$ cat config.mk
export PLATFORM = ihp-sg13g2
export DESIGN_NAME = counter_load_ctrl
export DESIGN_NICKNAME = d
export VERILOG_FILES = /design/src/rtl/counter_load_ctrl.sv
export SDC_FILE = /design/constraint.sdc
export NUM_CORES = 1
export LEC_CHECK = 0
export ABC_AREA = 1
export BUFFER_PORTS_ARGS = -buffer_cell sg13g2_buf_1
export CORE_UTILIZATION = 30
export CTS_CLUSTER_SIZE = 5
export DETAILED_ROUTE_END_ITERATION = 8
export SETUP_SLACK_MARGIN = 0.15
export SYNTH_ARGS = -nofsm -noshare
export SYNTH_HDL_FRONTEND = slang
export SYNTH_SLANG_ARGS = --single-unit
$ cat constraint.sdc
create_clock -name in_clk -period 0.92 [get_ports in_clk]
set_input_delay 0.046 -clock in_clk [delete_from_list [all_inputs] [get_ports in_clk]]
set_output_delay 0.046 -clock in_clk [all_outputs]
set_load 0.05 [all_outputs]
$ cat src/rtl/counter_load_ctrl.sv
// Initiator for the counter's two-step load handshake, with pad output-enable
// turnaround, timeout abort and an optional capture readback check (COUNTER_LOAD_VERIFY_EN).
module counter_load_ctrl #(
  parameter int WIDTH          = 8,
  parameter int TIMEOUT_CYCLES = 16
) (
  input  logic             in_clk,
  input  logic             in_rst,
  input  logic             in_req_valid,
  input  logic [WIDTH-1:0] in_req_value,
  output logic             out_req_ready,
  input  logic [WIDTH-1:0] in_ena,
  input  logic [WIDTH-1:0] in_counter_value,
  output logic             out_load_now,
  output logic [WIDTH-1:0] out_load_value,
  output logic             out_oe,
  output logic             out_busy,
  output logic             out_done,
  output logic             out_err,
  output logic [1:0]       out_err_code
);

  localparam int TW = (TIMEOUT_CYCLES > 2) ? $clog2(TIMEOUT_CYCLES) : 2;

  typedef enum logic [1:0] {
    IDLE  = 2'd0,
    ARM   = 2'd1,
    DRIVE = 2'd2
  } state_t;

  state_t           state;
  logic [WIDTH-1:0] value_q;
  logic [TW-1:0]    tcount;
  logic             ena_zero;
  logic             ena_ones;
  logic             timeout;
  logic             mismatch;

  assign ena_zero = (in_ena == '0);
  assign ena_ones = (in_ena == '1);
  assign timeout  = (tcount == TW'(TIMEOUT_CYCLES - 1));

`ifdef COUNTER_LOAD_VERIFY_EN
  assign mismatch = (in_counter_value != value_q);
`else
  logic unused_counter_value;
  assign unused_counter_value = ^in_counter_value;
  assign mismatch = 1'b0;
`endif

  always_ff @(posedge in_clk) begin
    if (in_rst) begin
      state        <= IDLE;
      value_q      <= '0;
      tcount       <= '0;
      out_done     <= 1'b0;
      out_err      <= 1'b0;
      out_err_code <= 2'b00;
    end else begin
      out_done <= 1'b0;
      out_err  <= 1'b0;
      case (state)
        IDLE: begin
          if (in_req_valid) begin
            value_q      <= in_req_value;
            out_err_code <= 2'b00;
            tcount       <= '0;
            state        <= ARM;
          end
        end
        ARM: begin
          if (timeout) begin
            state        <= IDLE;
            out_err      <= 1'b1;
            out_err_code <= 2'b01;
          end else begin
            tcount <= tcount + 1'b1;
            if (ena_zero) state <= DRIVE;
          end
        end
        DRIVE: begin
          // Completion is checked first so it wins over a coincident timeout.
          if (ena_ones) begin
            state    <= IDLE;
            out_done <= 1'b1;
            if (mismatch) begin
              out_err      <= 1'b1;
              out_err_code <= 2'b10;
            end
          end else if (timeout) begin
            state        <= IDLE;
            out_err      <= 1'b1;
            out_err_code <= 2'b01;
          end else begin
            tcount <= tcount + 1'b1;
          end
        end
        default: state <= IDLE;
      endcase
    end
  end

  // load_now drops in the cycle the enable returns high so the counter resumes counting.
  always_comb begin
    out_load_now   = 1'b0;
    out_load_value = '0;
    out_oe         = 1'b0;
    case (state)
      ARM: begin
        out_load_now   = 1'b1;
        out_load_value = value_q;
        out_oe         = ena_zero;
      end
      DRIVE: begin
        out_load_now   = !ena_ones;
        out_load_value = value_q;
        out_oe         = ena_zero;
      end
      default: ;
    endcase
  end

  assign out_req_ready = (state == IDLE);
  assign out_busy      = (state != IDLE);

endmodule

==> impl_metrics.csv, run 1 <==
group,metric,value,unit
status,outcome,"finished, violations left",
status,violations,"negative setup slack",
die,core_area,0.005343,sq mm
global_route,antenna_found_initial,0,
sta,drv_fanout,0,
die,initial_utilization,31.48,%
sta,rsz0062_at_grt,"true",
global_route,grt_max_degree,9,
drt,first_pass_iters,4,
global_route,grt_pass1_vias,947,
clock_tree,cts.sinks,17,
setup_path,cp_max_fo,6,
drt,drc,0,
yosys,ys_seq_area_share,49.51,%
drt,post_drt_wl_per_cell,18.99,microns
die,die_area,0.01207,sq mm
yosys,synth_area_leaders,"dfrbpq_1 (50%), nor2_1 (7.8%), a21oi_1 (7.6%)",
place,routabilityCongestion,0.4594,
setup_path,cp-start-kind,"register",
sta,drv_slew,0,
drt,vias,948,
power_and_ir_drop,leakage,186.4,nW
hold_path,min_path_cells,3,
final_layout,register_area,840.1,sq um
setup_path,path_class,"register to register",
place,io_buffers,33,
die,die_height,109.9,microns
drt,viasPerCell,4.716,
die,ioPinCount,43,
power_and_ir_drop,power.total,2.220,mW
sta,fmax,1084,MHz
drt,totalWireLength,3816,microns
yosys,synth_warnings,1,
clock_tree,cts.clk_slew.worst_paths,40,ps
setup_path,cp.required,980,ps
sta,fin_skew,2.161,ps
die,tapCellCount,0,
clock_tree,numCtsBuffers,5,
final_layout,antennaDiodeCount,0,
sta,setup_viol,1,
clock_tree,htree_levels,2,
sta,max_slew_margin,91.17,%
clock_tree,cts_tree,"built",
final_layout,final_common_cell,"buf_1",
global_route,grt_pass1_wl,5889,microns
final_layout,fin_nets,227,
die,fp-row-count,19,
final_layout,syn2layout_area_growth,61.60,%
yosys,synth.cell_area,0.001682,sq mm
setup_path,crit_arrival,980,ps
sta,setup_tns,-2.137,ps
sta,hold_viol,0,
global_route,grt_overflow,0,
drt,ant_nets,0,
yosys,ys_ff_latch,17,
setup_path,reg2reg_depth,8,
place,dp_hpwl,2922,microns
power_and_ir_drop,powerDensity,816.9,mW/mm^2
final_layout,drive_above_1_share,36.32,%
final_layout,final_cell_mix,"buf_1 (38), nand2_2 (18), tiehi (17)",
run,drv_cap,0,
yosys,yosysTopAreaCell,"dfrbpq_1",
sta,post-route-period-util,100.2,%
yosys,synthDominantCellAreaShare,49.51,%
global_route,track_usage,4.466,%
power_and_ir_drop,ir_worst_vdd,0.005559,V
final_layout,num-fill-cells,307,
clock_tree,clockBufferDepth,2,
yosys,yosys.cell_types.count,20,
die,dieWidth,109.9,microns
sta,period_minus_slack,922.1,ps
drt,drt_iter0_drc,63,
sta,worstMarginPinSlew,221.5,ps
sta,setup_slack,-2.137,ps
yosys,synthCells,119,
clock_tree,cts-root-buf,"buf_4",
clock_tree,clock_latency,180,ps
place,dp_slack,21.73,ps
hold_path,hold_path.class,"input pin to register",
setup_path,cp-end-kind,"register",
yosys,avgSynthCellArea,14.13,sq um
final_layout,multi_input_area,785.6,sq um
[synth_stat cells]
master,count
buf_2,1
tiehi,1
a21oi_1,14
tielo,1
nand2_2,11
nor2_2,3
nor4_1,2
buf_1,2
nand2b_1,1
nor2_1,18
nand3b_1,1
nand3_1,5
buf_4,1
and3_1,1
nand2_1,12
inv_1,17
dfrbpq_1,17
o21ai_1,8
xnor2_1,1
nor3_1,2
[final cells by class]
type                    count  share of cell area (%)
repair buffers             62                   28.24
inverters                  17                   3.872
clock buffers               5                   2.670
tie cells                  18                   4.806
clock inverters             3                  0.6008
multi-input cells          79                   28.91
flip-flops and latches     17                   30.91
[stage by stage]
step | cells | instance area, sq um | utilization (%) | hold slack (ps)
after floorplan | 135 | 1894 | - | 98.68
after global placement | 172 | 2288 | 42.82 | 253.6
after detailed placement | 172 | 2288 | 42.82 | 256.2
after CTS | 195 | 2595 | 48.56 | 62.41
after global routing | 201 | 2718 | 50.87 | 65.67
final | 201 | 2718 | 50.87 | 56.63
[state kept, by name (all words and copies together) (netlist names)]
name,count
value_q,8
tcount,4
state,2
out_done,1
out_err,1
out_err_code,1
[critical path, cell delays in order (launching register included)]
cell	delay, ps
dfrbpq_2	200
inv_2	40
nand2_2	40
buf_2	100
nand3_1	100
buf_2	130
nand2_2	60
nand2_1	70
a21oi_2	60
[worst paths after layout]
kind / slack (ps) / start / endpoint
max: -2 / state[1]$_SDFFE_PP0P_ / tcount[2]$_SDFFE_PP0P_
min: 60 / in_req_value[2] / value_q[2]$_SDFFE_PP0P_
min reg2reg: 300 / out_err_code[0]$_SDFFE_PP0P_ / out_err_code[0]$_SDFFE_PP0P_
max reg2reg: -2 / state[1]$_SDFFE_PP0P_ / tcount[2]$_SDFFE_PP0P_
[what timing repair did]
| action | 4_1_cts | 5_1_grt |
|---|---|---|
| setup endpoints to repair | 24 | 28 |
| pin swaps | 12 | 9 |
| hold buffers | 0 | 0 |
| setup buffers | 15 | 6 |
| gates resized for setup | 17 | 15 |
[cells by family after synthesis]
logic type             after synthesis  share of synthesized area [%]
AO/OA/AOI/OAI                       22                          11.87
flip-flops                          17                          49.51
XOR/XNOR                             1                         0.8630
other                                2                         0.8630
buffers and inverters               21                          7.767
AND/OR/NAND/NOR                     56                          29.13
[layer usage]
| layer | routed length (microns) | track usage (%) | vias to the layer above |
|---|---|---|---|
| Metal2 | 2372 | 12.95 | 391 |
| Metal5 | 0 | 0 | - |
| Metal4 | 174 | 0.3997 | 0 |
| Metal3 | 1270 | 5.592 | 21 |
| Metal1 | - | - | 536 |
[where the power goes]
group          switching, mW  internal (mW)
sequential            0.0185           1.09
clock                  0.177          0.209
combinational          0.377          0.350
total                  0.573           1.65
Note: power is estimated with default switching activity, not from simulation.
==> run 2: changes to the inputs <==
- MAX_ROUTING_LAYER: default -> Metal4
- PLACE_DENSITY: default -> 0.58
- clock period: 0.92 -> 0.8 ns (I/O delays scaled with it)
==> impl_metrics.csv, run 2 (synthesis results as in run 1) <==
group,metric,value,unit
setup_path,path_buf_inv,5,
final_layout,final_cell_area,0.002832,sq mm
sta,post-route-period-util,120.7,%
clock_tree,htree_levels,2,
final_layout,reg_top3,"value_q x8, tcount x4, state x2",
setup_path,cp.required,860,ps
die,ioPinCount,43,
drt,viasPerCell,4.638,
die,dieWidth,109.9,microns
place,io_buffers,33,
clock_tree,clockBufferDepth,2,
sta,max_slew_margin,91.32,%
die,die_area,0.01207,sq mm
sta,hold_ws,48.73,ps
place,routabilityCongestion,0.5800,
setup_path,path_cells,"inv_2 > nand2_2 > buf_2 > inv_2 > nand2_2 > nand3_1 > buf_2 > buf_1 > nand2_1 > a21oi_1",
sta,setup_tns,-2805,ps
drt,totalWireLength,3782,microns
clock_tree,numCtsBuffers,5,
power_and_ir_drop,ir_worst_vdd,0.005520,V
final_layout,antennaDiodeCount,0,
clock_tree,cts_tree,"built",
sta,fin_skew,4.160,ps
sta,fmax,1035,MHz
global_route,grt_max_degree,9,
setup_path,path_class,"register to register",
sta,setup_slack,-165.9,ps
clock_tree,cts.sinks,17,
place,dp_hpwl,2927,microns
final_layout,drive_above_1_share,37.20,%
die,die_height,109.9,microns
final_layout,fin_nets,233,
setup_path,critical_path.top_delay_family,"buffers and inverters",
global_route,grt_pass1_wl,5904,microns
final_layout,largest_register_ffs,8,
sta,drv_slew,0,
sta,setup_viol,28,
setup_path,cp_max_fo,5,
final_layout,num-fill-cells,330,
power_and_ir_drop,leakage,173.7,nW
hold_path,hp-start,"in_req_value[0]",
drt,post_drt_wl_per_cell,18.27,microns
clock_tree,cts-root-buf,"buf_4",
final_layout,final_cell_mix,"buf_1 (44), nand2_2 (19), tiehi (17)",
clock_tree,cts.clk_slew.worst_paths,40,ps
sta,worstMarginPinSlew,217.8,ps
die,fp-row-count,19,
drt,vias,960,
die,tapCellCount,0,
setup_path,timing.rr.start,"state[0]$_SDFFE_PP0P_",
global_route,grt_pass1_vias,991,
global_route,antenna_found_initial,0,
setup_path,critPathSlowestCell,"dfrbpq_2",
final_layout,syn2layout_area_growth,68.39,%
setup_path,crit_start,"state[0]$_SDFFE_PP0P_",
clock_tree,clock_latency,190,ps
run,drv_cap,0,
setup_path,crit_arrival,1030,ps
sta,period_minus_slack,965.9,ps
drt,drc,0,
die,core_area,0.005343,sq mm
hold_path,hold_path.class,"input pin to register",
drt,ant_nets,0,
place,placed_cell_area,0.002420,sq mm
setup_path,cp-start-kind,"register",
sta,drv_fanout,0,
status,violations,"negative setup slack",
setup_path,cp-end-kind,"register",
sta,rsz0062_at_grt,"true",
drt,drt_iter0_drc,26,
final_layout,final_common_cell,"buf_1",
status,outcome,"finished, violations left",
power_and_ir_drop,powerDensity,933.2,mW/mm^2
drt,first_pass_iters,4,
die,initial_utilization,31.48,%
sta,hold_viol,0,
final_layout,regMostFlops,"value_q",
setup_path,critical_path.max_stage_delay,200,ps
global_route,grt_overflow,0,
global_route,track_usage,6.369,%
[run 2: power by group]
group / internal [mW] / switching, mW
logic: 0.465 / 0.453
registers: 1.25 / 0.0195
clock network: 0.241 / 0.214
[run 2: final cells by class]
type / count / area, sq um / share of cell area, %
Clock buffer: 5 / 72.58 / 2.562
Clock inverter: 3 / 16.33 / 0.5766
Tie cell: 18 / 130.6 / 4.612
Timing Repair Buffer: 68 / 854.6 / 30.17
Multi-Input combinational cell: 79 / 800.2 / 28.25
Inverter: 17 / 117.9 / 4.164
Sequential cell: 17 / 840.1 / 29.66
[run 2: layer usage]
layer | GRT usage, % | wire length (microns) | up-vias
Metal1 | - | - | 546
Metal3 | 6.657 | 1438 | 17
Metal5 | - | 0 | -
Metal4 | 0.07994 | 76 | 0
Metal2 | 12.27 | 2267 | 397
[run 2: path summary, 6_finish.rpt]
check	to	slack, ps	cells past startpoint
worst min register to register	out_err_code[0]$_SDFFE_PP0P_	290	2
worst max-delay path	tcount[3]$_SDFFE_PP0P_	-170	10
worst max register to register	tcount[3]$_SDFFE_PP0P_	-170	10
worst min-delay path	value_q[0]$_SDFFE_PP0P_	50	3
[run 2: metrics by stage]
step,worst slack (ps),instances,util (%),power [mW]
2_1_floorplan,-101.3,135,-,1.683
3_3_place_gp,-22.52,185,45.30,1.910
3_5_place_dp,-84.97,185,45.30,1.926
4_1_cts,-135.6,202,50.32,2.538
5_1_grt,-227.3,207,53.01,2.775
6_report,-165.9,207,53.01,2.643
[run 2: worst min-delay path: cells and delay by family]
kind | cells | cell delay [ps]
buffers and inverters | 1 | 50
AOI/OAI and AO/OA | 2 | 110
[run 2: repair_timing]
action / CTS / global route
endpoints found under the setup margin: 28 / 29
gates resized for setup: 19 / 14
setup buffers: 9 / 5
pin swaps: 4 / 12
hold buffers: 0 / 0
==> run 3: changes to the inputs <==
- CORE_ASPECT_RATIO: default -> 1.1
- SKIP_CTS_REPAIR_TIMING: default -> 1
==> impl_metrics.csv, run 3 (synthesis results as in run 1) <==
group,metric,value,unit
status,outcome,"finished, violations left",
status,violations,"negative setup slack",
sta,post-route-period-util,109.7,%
clock_tree,numCtsBuffers,5,
power_and_ir_drop,power.internal,1.862,mW
drt,vias,897,
sta,hold_viol,0,
die,fp-row-count,20,
global_route,antenna_found_initial,0,
final_layout,reg_top3,"value_q x8, tcount x4, state x2",
clock_tree,clock_latency,190,ps
place,placed_cell_area,0.002435,sq mm
clock_tree,htree_levels,2,
sta,hold_ws,47.80,ps
setup_path,r2r_end,"state[1]$_SDFFE_PP0P_",
final_layout,syn2layout_area_growth,64.29,%
die,core_area,0.005371,sq mm
sta,rsz0062_at_grt,"true",
die,die_height,113.5,microns
power_and_ir_drop,ir_worst_vdd,0.009942,V
sta,fmax,1140,MHz
power_and_ir_drop,power.total,2.534,mW
drt,viasPerCell,4.354,
drt,drc,0,
hold_path,hp-start,"in_req_value[3]",
die,ioPinCount,43,
hold_path,hold_path.class,"input pin to register",
run,drv_cap,0,
global_route,grt_overflow,0,
global_route,grt_pass1_vias,916,
final_layout,final_cell_mix,"buf_1 (44), nand2_2 (20), tiehi (17)",
power_and_ir_drop,pwr-share-clk,18.4,%
setup_path,cp-end-kind,"output pin",
sta,max_slew_margin,91.33,%
sta,drv_fanout,0,
setup_path,cp_max_fo,8,
clock_tree,cts_tree,"built",
final_layout,final_cell_area,0.002763,sq mm
final_layout,final_common_cell,"buf_1",
place,io_buffers,33,
sta,drv_slew,0,
final_layout,regMostFlops,"value_q",
final_layout,antennaDiodeCount,0,
power_and_ir_drop,powerDensity,917.0,mW/mm^2
final_layout,fin_cells,206,
sta,worstMarginPinSlew,217.3,ps
clock_tree,clockBufferDepth,2,
drt,drt_iter0_drc,41,
setup_path,reg2reg_slack,-70,ps
die,tapCellCount,0,
global_route,track_usage,5.825,%
setup_path,path_cells,"inv_2 > nand2_2 > nand2_2 > inv_4 > buf_16 > nor2_2 > buf_8",
clock_tree,cts.sinks,17,
setup_path,cpMostUsedCell,"nand2_2",
power_and_ir_drop,combPwrFrac,31.5,%
setup_path,crit_arrival,840,ps
drt,first_pass_iters,4,
power_and_ir_drop,pwr-share-seq,50.1,%
die,die_area,0.01208,sq mm
power_and_ir_drop,p_sw,671.7,uW
sta,fin_skew,2.111,ps
place,routabilityCongestion,0.5718,
setup_path,cp.required,760,ps
setup_path,path_class,"register to output pin",
setup_path,cp-start-kind,"register",
drt,ant_nets,0,
place,dp_cells,188,
place,dp_hpwl,2729,microns
sta,setup_viol,21,
die,initial_utilization,31.32,%
hold_path,min_path_cells,3,
setup_path,critPathSlowestCell,"dfrbpq_2",
clock_tree,cts-root-buf,"buf_4",
sta,period_minus_slack,877.4,ps
drt,post_drt_wl_per_cell,17.37,microns
sta,setup_slack,-77.42,ps
power_and_ir_drop,leakage,181.0,nW
drt,totalWireLength,3578,microns
global_route,grt_max_degree,9,
final_layout,drive_above_1_share,38.35,%
power_and_ir_drop,switching_share,26.51,%
final_layout,fin_nets,232,
global_route,grt_pass1_wl,5356,microns
setup_path,timing.rr.start,"state[1]$_SDFFE_PP0P_",
die,dieWidth,106.4,microns
final_layout,largest_register_ffs,8,
hold_path,hold_end,"value_q[3]$_SDFFE_PP0P_",
setup_path,reg2reg_depth,9,
clock_tree,cts.clk_slew.worst_paths,40,ps
setup_path,critical_path.max_stage_delay,200,ps
-- run 3: cell count changes in the layout (fill, tap and decap cells not counted), sizes merged --
cell	previous run	this run
buf	73	72
-- run 3: worst max-delay path by stage --
stage / startpoint / endpoint / slack [ps] / cells past startpoint
CTS: state[1]$_SDFFE_PP0P_ / out_load_value[0] / -210 / 7
detailed placement: tcount[1]$_SDFFE_PP0P_ / state[1]$_SDFFE_PP0P_ / -60 / 9
global placement: tcount[1]$_SDFFE_PP0P_ / state[1]$_SDFFE_PP0P_ / -30 / 9
finish: state[0]$_SDFFE_PP0P_ / out_load_value[5] / -80 / 7
global route: state[1]$_SDFFE_PP0P_ / out_load_value[5] / -150 / 7
floorplan: state[1]$_SDFFE_PP0P_ / value_q[0]$_SDFFE_PP0P_ / -100 / 4
-- run 3: layout make-up --
cell class,instances,area (sq um)
Fill cell,327,2607
Inverter,17,107.1
Timing Repair Buffer,67,782.0
Tie cell,18,130.6
Clock buffer,5,72.58
Multi-Input combinational cell,79,814.7
Clock inverter,3,16.33
Sequential cell,17,840.1
-- run 3: per-stage QoR --
step,worst slack (ps),TNS [ps],utilization (%)
CTS,-212.9,-2267,46.99
finish,-77.42,-1043,51.45
global route,-148.8,-2597,51.45
floorplan,-101.3,-1127,-
detailed placement,-58.41,-204.6,45.34
global placement,-26.10,-99.03,45.34
-- run 3: power groups by stage --
stage / sequential [mW] / combinational (mW) / clock (mW)
after floorplan: 1.28 / 0.400 / 0
after global placement: 1.28 / 0.617 / 0
after detailed placement: 1.28 / 0.629 / 0
after CTS: 1.27 / 0.631 / 0.483
after global routing: 1.27 / 0.859 / 0.531
final: 1.27 / 0.798 / 0.465
-- run 3: layer usage --
layer	global-route usage, %	wire (microns)
Metal4	0	10
Metal5	-	0
Metal3	5.879	1268
Metal2	11.58	2299
-- run 3: critical path, delay by kind of cell (launching register included) --
kind,cells,cell delay [ps]
simple gates,3,190
buf+inv,4,260
flops,1,200
